--- src/rtl/csr_trap_ctrl.sv ---
// csr_trap_ctrl
// Sequences machine-mode trap entry and MRET return through the single-port
// CSR write interface of CSR_Unit.
//
// In IDLE it arbitrates, one winner per cycle, in this order:
//   1. synchronous exception
//   2. enabled machine interrupt (MEI, then MSI, then MTI)
//   3. MRET
//
// A trap writes mepc, then mcause, then mstatus, one write per cycle, and is
// followed by a single-cycle PC redirect. MRET writes mstatus and then
// redirects to mepc. MPIE is held here because CSR_Unit implements only
// mstatus.MIE.
//
// Handshake: each request is a level held by the requester until its ack
// pulse. An ack is a single-cycle pulse, given only in IDLE and only while
// out of reset. While busy_o is high no request is accepted; pending
// requests are re-arbitrated in the next IDLE cycle.
//
// Ports:
//   clk_i, rst_ni                        clock, async active-low reset
//   exc_valid_i/exc_cause_i/exc_pc_i     exception request, cause, faulting PC
//   irq_ext_i/irq_sw_i/irq_timer_i       level-sensitive interrupt lines
//   pc_i                                 interrupt return address
//   mret_i                               MRET request
//   mstatus_mie_i, mie_i, mtvec_i,
//   mepc_i                               current CSR values from CSR_Unit
//   exc_ack_o/irq_ack_o/mret_ack_o       acceptance pulses
//   busy_o                               sequence in progress (pipeline stall)
//   csr_we_o/csr_addr_o/csr_data_o/
//   csr_op_o                             CSR write port (op is always CSRRW)
//   mpie_o                               current MPIE
//   redirect_valid_o/redirect_pc_o       single-cycle PC redirect
module csr_trap_ctrl #(
    parameter bit          VECTORED_EN  = 1'b1,
    parameter logic [11:0] MEPC_ADDR    = 12'h341,
    parameter logic [11:0] MCAUSE_ADDR  = 12'h342,
    parameter logic [11:0] MSTATUS_ADDR = 12'h300
) (
    input  logic        clk_i,
    input  logic        rst_ni,
    input  logic        exc_valid_i,
    input  logic [3:0]  exc_cause_i,
    input  logic [31:0] exc_pc_i,
    input  logic        irq_ext_i,
    input  logic        irq_sw_i,
    input  logic        irq_timer_i,
    input  logic [31:0] pc_i,
    input  logic        mret_i,
    input  logic        mstatus_mie_i,
    input  logic [2:0]  mie_i,
    input  logic [31:0] mtvec_i,
    input  logic [31:0] mepc_i,
    output logic        exc_ack_o,
    output logic        irq_ack_o,
    output logic        mret_ack_o,
    output logic        busy_o,
    output logic        csr_we_o,
    output logic [11:0] csr_addr_o,
    output logic [31:0] csr_data_o,
    output logic [1:0]  csr_op_o,
    output logic        mpie_o,
    output logic        redirect_valid_o,
    output logic [31:0] redirect_pc_o
);

    typedef enum logic [2:0] {
        S_IDLE,
        S_W_EPC,
        S_W_CAUSE,
        S_W_STATUS,
        S_REDIRECT,
        S_R_STATUS,
        S_R_REDIRECT
    } state_e;

    state_e      state_q, state_d;
    logic [3:0]  cause_q, cause_d;
    logic        intr_q, intr_d;
    logic [31:0] ret_pc_q, ret_pc_d;
    logic        mpie_q, mpie_d;

    // mie_i is {MEIE, MTIE, MSIE}
    logic mei_pend, msi_pend, mti_pend, irq_take;
    assign mei_pend = irq_ext_i   & mie_i[2];
    assign msi_pend = irq_sw_i    & mie_i[0];
    assign mti_pend = irq_timer_i & mie_i[1];
    assign irq_take = mstatus_mie_i & (mei_pend | msi_pend | mti_pend);

    logic [31:0] trap_base;
    logic        vec_mode;
    assign trap_base = {mtvec_i[31:2], 2'b00};
    assign vec_mode  = VECTORED_EN && (mtvec_i[1:0] == 2'b01) && intr_q;

    assign csr_op_o = 2'b01;
    assign mpie_o   = mpie_q;
    assign busy_o   = (state_q != S_IDLE);

    always_ff @(posedge clk_i or negedge rst_ni) begin
        if (!rst_ni) begin
            state_q  <= S_IDLE;
            cause_q  <= 4'd0;
            intr_q   <= 1'b0;
            ret_pc_q <= 32'd0;
            mpie_q   <= 1'b1;
        end else begin
            state_q  <= state_d;
            cause_q  <= cause_d;
            intr_q   <= intr_d;
            ret_pc_q <= ret_pc_d;
            mpie_q   <= mpie_d;
        end
    end

    always_comb begin
        state_d          = state_q;
        cause_d          = cause_q;
        intr_d           = intr_q;
        ret_pc_d         = ret_pc_q;
        mpie_d           = mpie_q;
        exc_ack_o        = 1'b0;
        irq_ack_o        = 1'b0;
        mret_ack_o       = 1'b0;
        csr_we_o         = 1'b0;
        csr_addr_o       = 12'd0;
        csr_data_o       = 32'd0;
        redirect_valid_o = 1'b0;
        redirect_pc_o    = 32'd0;

        case (state_q)
            S_IDLE: begin
                // The FSM sits in IDLE during reset; keep the acks quiet there.
                if (rst_ni) begin
                    if (exc_valid_i) begin
                        exc_ack_o = 1'b1;
                        cause_d   = exc_cause_i;
                        intr_d    = 1'b0;
                        ret_pc_d  = exc_pc_i;
                        state_d   = S_W_EPC;
                    end else if (irq_take) begin
                        irq_ack_o = 1'b1;
                        intr_d    = 1'b1;
                        ret_pc_d  = pc_i;
                        if (mei_pend)      cause_d = 4'd11;
                        else if (msi_pend) cause_d = 4'd3;
                        else               cause_d = 4'd7;
                        state_d   = S_W_EPC;
                    end else if (mret_i) begin
                        mret_ack_o = 1'b1;
                        state_d    = S_R_STATUS;
                    end
                end
            end
            S_W_EPC: begin
                csr_we_o   = 1'b1;
                csr_addr_o = MEPC_ADDR;
                csr_data_o = ret_pc_q & 32'hFFFF_FFFE;
                state_d    = S_W_CAUSE;
            end
            S_W_CAUSE: begin
                csr_we_o   = 1'b1;
                csr_addr_o = MCAUSE_ADDR;
                csr_data_o = {intr_q, 27'd0, cause_q};
                state_d    = S_W_STATUS;
            end
            S_W_STATUS: begin
                // MIE cleared, MPIE (bit 7) takes the MIE value seen now.
                csr_we_o   = 1'b1;
                csr_addr_o = MSTATUS_ADDR;
                csr_data_o = {24'd0, mstatus_mie_i, 3'd0, 1'b0, 3'd0};
                mpie_d     = mstatus_mie_i;
                state_d    = S_REDIRECT;
            end
            S_REDIRECT: begin
                redirect_valid_o = 1'b1;
                redirect_pc_o    = vec_mode ? (trap_base + {26'd0, cause_q, 2'b00})
                                            : trap_base;
                state_d          = S_IDLE;
            end
            S_R_STATUS: begin
                // MIE restored from MPIE, MPIE set to 1.
                csr_we_o   = 1'b1;
                csr_addr_o = MSTATUS_ADDR;
                csr_data_o = {24'd0, 1'b1, 3'd0, mpie_q, 3'd0};
                mpie_d     = 1'b1;
                state_d    = S_R_REDIRECT;
            end
            S_R_REDIRECT: begin
                redirect_valid_o = 1'b1;
                redirect_pc_o    = mepc_i & 32'hFFFF_FFFE;
                state_d          = S_IDLE;
            end
            default: begin
                state_d = S_IDLE;
            end
        endcase
    end

endmodule
--- config.mk ---
export PLATFORM = ihp-sg13g2
export DESIGN_NAME = csr_trap_ctrl
export DESIGN_NICKNAME = d
export VERILOG_FILES = /design/src/rtl/csr_trap_ctrl.sv
export SDC_FILE = /design/constraint.sdc
export NUM_CORES = 1
export LEC_CHECK = 0
export BUFFER_PORTS_ARGS = -buffer_cell sg13g2_buf_2
export CORE_UTILIZATION = 40
export CTS_BUF_LIST = sg13g2_buf_4
export DETAILED_ROUTE_END_ITERATION = 10
export GPL_TIMING_DRIVEN = 0
export HOLD_SLACK_MARGIN = 0.02
export PLACE_DENSITY = 0.71
export SLEW_MARGIN = 25
export SYNTH_ARGS = -nofsm -noshare
export SYNTH_HDL_FRONTEND = slang
export SYNTH_SLANG_ARGS = --single-unit
--- constraint.sdc ---
create_clock -name clk_i -period 1.7 [get_ports clk_i]
set_clock_uncertainty 0.1 [all_clocks]
set_input_delay 0.255 -clock clk_i [delete_from_list [all_inputs] [get_ports clk_i]]
set_output_delay 0.255 -clock clk_i [all_outputs]
set_load 0.005 [all_outputs]
==> run summary, run 1 <==
largest net degree at the start of global routing = 9
P&R area growth vs syn = 48.1%
htree depth = 3
vias in the first global route = 4711
LEAKAGE = 457 nW
core area = 0.0160 mm²
failing checks = setup timing
worst hold start = exc_cause_i[1]
CP Capture Type = output pin
final setup margin = -0.115 ns
Max Cap Violations = 0
Synth top area share = 29.4%
hpwl dp = 18500 µm
CP required = 1.34 ns
port bufs = 211
switching power total = 1.80 mW
minimum clock period = 1.82 ns
Max stage delay cell, worst path = dfrbpq_2
initial antenna violation count = 0
RSZ-0062 raised after global routing = true
Initial Util = 41.5%
CTS root buffer = buf_4
cell repeated most along the worst path = buf_2
CP peak stage delay = 0.20 ns
VDD IR-drop max = 0.0105 V
PD cells = 521 mW/mm²
# rows = 33
Wirelength per Cell = 27.6 µm
Worst R2R Setup Slack = 0.18 ns
Fin. Hold Viols = 0
grt ovf = 0
Combinational Power Share = 53.0%
final setup fails = 25
Post-route DRC = 0
outcome = finished with violations
critical path, cell by cell = nand3b_1, buf_2, buf_2, buf_8, or4_1, nor4_2, xnor2_1, a21oi_1, buf_2
clock network fraction of total power = 7.9%
cell-internal power = 3.34 mW
Synth area leader = dfrbpq_1
fin crit share = 107%
Seq/Total Area, Yosys = 29.4%
first-pass GRT wire length = 32900 µm
number of top-level pins = 228
Post-Syn Instances = 520
Yosys reg bits = 40
CTS buffer count = 9
DR vias = 4648
Setup crit start kind = flip-flop
n_diodes = 0
Vias/cell = 5.72
critical path arrival = 1.46 ns
drt total wl = 22400 µm
FF-to-FF Start = state_q[1]$_DFFE_PN0P_
Die Span Y = 164 µm
worst-path fanout max = 8
Fmax = 551 MHz
Worst-Margin Slew = 0.254 ns
gpl congestion = 0.612
Unique masters post-synth = 33
Syn. warnings = 1
crit path kind = reg2out
clk sinks = 40
CTS clock-pin slew for the worst setup and hold paths = 0.04 ns
Worst-Skew Late Latency = 0.22 ns
Die ar. = 0.0269 mm²
share of cells above drive strength 1 = 39.6%
antenna-violating nets left = 0
All-Layer GR Usage = 10.8%
CP bufs+invs = 4
nets = 958
Top Family by Delay on Critical Path = simple AND/OR/NAND/NOR gates
drt first pass iters = 4
Max-slew headroom = 89.9%
CTS tree = built
Clock Tree Buf Depth = 2
Die X = 164 µm
fin. max-slew vios = 0
Setup crit start = intr_q$_DFFE_PN0P_
Reg power frac = 39.1%
Syn Area/Cell = 12.8 µm²
Power, Total = 5.14 mW
hold crit path type = in2reg
area post-placement = 0.00897 mm²
detailed router's first-iteration violation count = 299
Mapped Area = 0.00667 mm²
Synth area leaders = dfrbpq_1 (29%), a21oi_1 (9.3%), o21ai_1 (8.7%)
post-route cell area = 0.00987 mm²
tapcell count = 0
max-fanout violation count = 0
switching portion of total power = 34.9%
## metrics by stage
stage / setup slack, ns / setup TNS [ns] / util [%] / hold slack, ns / cells
floorplan: 0.225 / 0 / - / 0.162 / 528
global placement: -0.229 / -4.94 / 53.8 / 0.170 / 739
detailed placement: -0.547 / -17.79 / 55.9 / 0.175 / 785
CTS: -0.131 / -1.17 / 60.7 / 0.0973 / 807
global route: -0.210 / -4.00 / 61.5 / 0.103 / 813
finish: -0.115 / -1.24 / 61.5 / 0.104 / 813
## layout by cell type (no fill, tap or decap), types with 2 or more instances in the layout
cell	count
nand2_2	2
dfrbpq_1	36
a221oi_1	2
xor2_1	2
buf_2	232
mux2_1	3
tielo	9
o21ai_1	64
and3_1	3
buf_1	72
and2_1	30
xnor2_1	24
nand3b_1	2
inv_1	21
dfrbpq_2	4
nand4_1	6
a21oi_2	4
nor3_2	5
or2_1	12
nor2_1	12
buf_16	4
nand2b_1	4
buf_4	23
nor4_2	25
buf_8	17
or4_1	7
nand2_1	53
nor2b_1	31
a21o_1	7
and4_1	5
or3_1	5
nand3_1	8
nor2_2	3
a22oi_1	7
a21oi_1	64
## logic make-up (layout without fill, tap and decap cells)
| kind of cell | count (synthesis) | after routing | share of synthesized area, % |
|---|---|---|---|
| simple gates | 214 | 214 | 31.9 |
| compound gates | 149 | 149 | 21.1 |
| buf+inv | 86 | 371 | 10.9 |
| flops | 40 | 40 | 29.4 |
| xor+xnor | 26 | 26 | 5.66 |
| mux | 3 | 3 | 0.817 |
| other cells | 2 | 10 | 0.218 |
## flip-flops by register name, indices dropped and copies added (netlist names)
register,cells
intr_q,1
ret_pc_q,31
cause_q,4
mpie_o,1
state_q,3
## routing by layer
| metal | track usage [%] | routed length (µm) | share of wire (%) |
|---|---|---|---|
| Metal2 | 26.7 | 11100 | 50 |
| Metal3 | 17.4 | 10400 | 46 |
| Metal4 | 0.323 | 911 | 4.1 |
| Metal5 | 0 | 0 | 0 |
## worst paths after layout
check	to	cells past startpoint
setup / recovery	redirect_pc_o[24]	9
hold / removal	cause_q[1]$_DFFE_PN0P_	3
setup reg to reg	ret_pc_q[11]$_DFFE_PN0P_	10
hold reg to reg	ret_pc_q[17]$_DFFE_PN0P_	2
max in group asynchronous	ret_pc_q[11]$_DFFE_PN0P_	3
min in group asynchronous	state_q[2]$_DFFE_PN0P_	1
## cell type report
type	count	area, µm²
Fill cell	873	6170
Inverter	23	132
Tie cell	10	72.6
Buffer	61	659
Multi-Input combinational cell	392	4160
Timing Repair Buffer	278	2750
Sequential cell	40	1970
Clock buffer	9	131
## power by group through the flow
stage	sequential, mW	clock (mW)	combinational (mW)
floorplan	1.97	0	1.26
global placement	2.01	0	2.09
detailed placement	2.02	0	2.29
CTS	2.01	0.406	2.60
global route	2.05	0.443	2.99
finish	2.01	0.405	2.73
## worst reg2reg max path, stage by stage, from the launching register on
cell,delay (ns)
dfrbpq_1,0.18
buf_4,0.07
buf_4,0.10
nor4_2,0.15
o21ai_1,0.08
buf_2,0.11
buf_8,0.08
buf_2,0.13
buf_8,0.10
buf_1,0.17
o21ai_1,0.13
## repair_timing
item | CTS | global route
setup endpoints to repair | 98 | 79
setup buffers | 15 | 7
pin swaps | 29 | 46
gates resized for setup | 83 | 19
hold buffers | 0 | 0
hold endpoints to repair | 0 | 0
## Yosys cell counts
cell / count
or2_1: 12
buf_1: 38
nor2b_1: 31
nor4_2: 14
nor2_1: 14
xnor2_1: 24
buf_2: 15
nor4_1: 11
nand2_1: 55
nor2_2: 1
nor3_1: 6
tielo: 1
tiehi: 1
and4_1: 5
dfrbpq_1: 40
nand3_1: 8
a22oi_1: 7
a21oi_1: 68
and2_1: 30
buf_8: 5
buf_4: 5
and3_1: 3
nand3b_1: 2
mux2_1: 3
nand4_1: 6
nand2b_1: 4
o21ai_1: 64
inv_1: 23
xor2_1: 2
or4_1: 7
a21o_1: 8
or3_1: 5
a221oi_1: 2
No activity file was read; power rests on OpenSTA's default activity.
==> run 2: changes to the inputs <==
--- a/config.mk
+++ b/config.mk
@@ -5,13 +5,13 @@
 export SDC_FILE = /design/constraint.sdc
 export NUM_CORES = 1
 export LEC_CHECK = 0
-export BUFFER_PORTS_ARGS = -buffer_cell sg13g2_buf_2
-export CORE_UTILIZATION = 40
+export BUFFER_PORTS_ARGS = -buffer_cell sg13g2_buf_1
+export CORE_UTILIZATION = 49
 export CTS_BUF_LIST = sg13g2_buf_4
 export DETAILED_ROUTE_END_ITERATION = 10
 export GPL_TIMING_DRIVEN = 0
 export HOLD_SLACK_MARGIN = 0.02
-export PLACE_DENSITY = 0.71
+export PLACE_DENSITY = 0.84
 export SLEW_MARGIN = 25
 export SYNTH_ARGS = -nofsm -noshare
 export SYNTH_HDL_FRONTEND = slang
==> run summary, run 2 (same netlist as run 1, synthesis figures left out) <==
htree depth = 3
Worst-Skew Late Latency = 0.22 ns
hold_ws = 0.104 ns
flip-flop count of the largest register after layout = 31
fin cells = 825
Metal4 routed WL = 2500 µm
Clock Tree Buf Depth = 2
Setup crit start kind = primary input
vias in the first global route = 4764
post-layout util = 75.1%
DR vias = 5202
Top Family by Delay on Critical Path = simple AND/OR/NAND/NOR gates
drt total wl = 23900 µm
Fmax = 544 MHz
failing checks = setup timing
port bufs = 211
RSZ-0062 raised after global routing = true
Post-route DRC = 0
final setup margin = -0.138 ns
largest net degree at the start of global routing = 11
cell repeated most along the worst path = buf_2
Fin. Hold Viols = 0
worst-path fanout max = 8
PD cells = 528 mW/mm²
critical path arrival = 1.48 ns
Worst-Margin Slew = 0.263 ns
CP Capture Type = output pin
DR top layer = Metal5
commonest non-fill, non-tap cell in the layout = buf_1
clk sinks = 40
# rows = 30
initial antenna violation count = 0
max-fanout violation count = 0
minimum clock period = 1.84 ns
hold crit path type = in2reg
Placed Instances = 783
Reg with most FFs = ret_pc_q
Power, Total = 5.22 mW
first-pass GRT wire length = 33800 µm
Wirelength per Cell = 29.0 µm
fin. max-slew vios = 0
Max Cap Violations = 0
VDD IR-drop max = 0.00609 V
number of top-level pins = 228
gpl congestion = 0.622
detailed router's first-iteration violation count = 479
n_diodes = 0
critical path, cell by cell = buf_1, nand3_1, buf_2, buf_4, or2_1, nor4_2, a21o_1, and4_1, buf_2
Hold-fix buffers, CTS = 0
LEAKAGE = 289 nW
Max stage delay cell, worst path = nor4_2
fin crit share = 108%
hpwl dp = 17800 µm
final setup fails = 26
Die Span Y = 152 µm
CP bufs+invs = 4
setup slack after placement = -0.494 ns
CTS clock-pin slew for the worst setup and hold paths = 0.04 ns
Die ar. = 0.0230 mm²
crit path kind = in2out
nets = 970
share of cells above drive strength 1 = 16.7%
WL Metal3 = 10100 µm
Initial Util = 50.6%
Vias/cell = 6.31
core area = 0.0132 mm²
CTS tree = built
Metal2 WL = 11400 µm
tapcell count = 0
CTS buffer count = 9
P&R area growth vs syn = 48.3%
Die X = 152 µm
outcome = finished with violations
CTS root buffer = buf_4
Max-slew headroom = 89.5%
CP required = 1.34 ns
grt ovf = 0
All-Layer GR Usage = 12.8%
Largest regs = ret_pc_q (31), cause_q (4), state_q (3)
drt first pass iters = 5
antenna-violating nets left = 0
commonest non-fill, non-tap cells in the layout = buf_1 (271), o21ai_1 (64), a21oi_1 (64)
CP peak stage delay = 0.20 ns
## run 2: cell count changes in the layout (fill, tap and decap cells not counted), moves of 5 or more
cell    previous run  this run
buf_2            232        41
buf_4             23        16
buf_16             4        10
buf_1             72       271
buf_8             17        22
## run 2: layout make-up
cell class | instances | area [µm²]
plain buffers | 60 | 719
tie cells | 10 | 72.6
repair buffers | 291 | 2690
inverters | 23 | 140
fillers | 560 | 3290
flip-flops and latches | 40 | 1970
multi-input cells | 392 | 4160
clock buffers | 9 | 131
## run 2: repair_timing
action | 4_1_cts | 5_1_grt
pin swaps | 35 | 48
gates cloned | 0 | 0
setup buffers | 21 | 15
setup endpoints to repair | 87 | 78
resized for setup | 85 | 65
## run 2: metal layers
metal | vias up | global-route usage (%)
Metal3 | 378 | 18.7
Metal1 | 2409 | -
Metal5 | - | 0
Metal4 | 2 | 1.03
Metal2 | 2413 | 33.4
## run 2: final timing paths
kind / from / to / slack (ns) / cells past startpoint
setup / recovery: mtvec_i[17] / redirect_pc_o[30] / -0.14 / 9
hold / removal: exc_cause_i[1] / cause_q[1]$_DFFE_PN0P_ / 0.10 / 3
setup reg to reg: state_q[1]$_DFFE_PN0P_ / ret_pc_q[10]$_DFFE_PN0P_ / 0.16 / 10
hold reg to reg: ret_pc_q[28]$_DFFE_PN0P_ / ret_pc_q[28]$_DFFE_PN0P_ / 0.18 / 2
max in group asynchronous: rst_ni / ret_pc_q[13]$_DFFE_PN0P_ / 0.82 / 3
min in group asynchronous: rst_ni / state_q[2]$_DFFE_PN0P_ / 0.18 / 1
## run 2: power breakdown
part           internal (mW)  switching, mW
Clock                  0.194          0.202
Sequential              1.86          0.153
Combinational           1.27           1.54
Total                   3.33           1.90
## run 2: worst reg2reg max path: cells and delay by family, from the launching register on
kind	cells	stage delay [ns]
buffers and inverters	7	0.75
AND/OR/NAND/NOR	1	0.18
AO/OA/AOI/OAI	2	0.21
flip-flops	1	0.18
## run 2: stage by stage
step / TNS (ns) / instance area [µm²]
floorplan: 0 / 6720
global placement: -20.81 / 8260
detailed placement: -15.82 / 8570
CTS: -0.544 / 9370
global route: -4.55 / 9890
finish: -2.07 / 9890
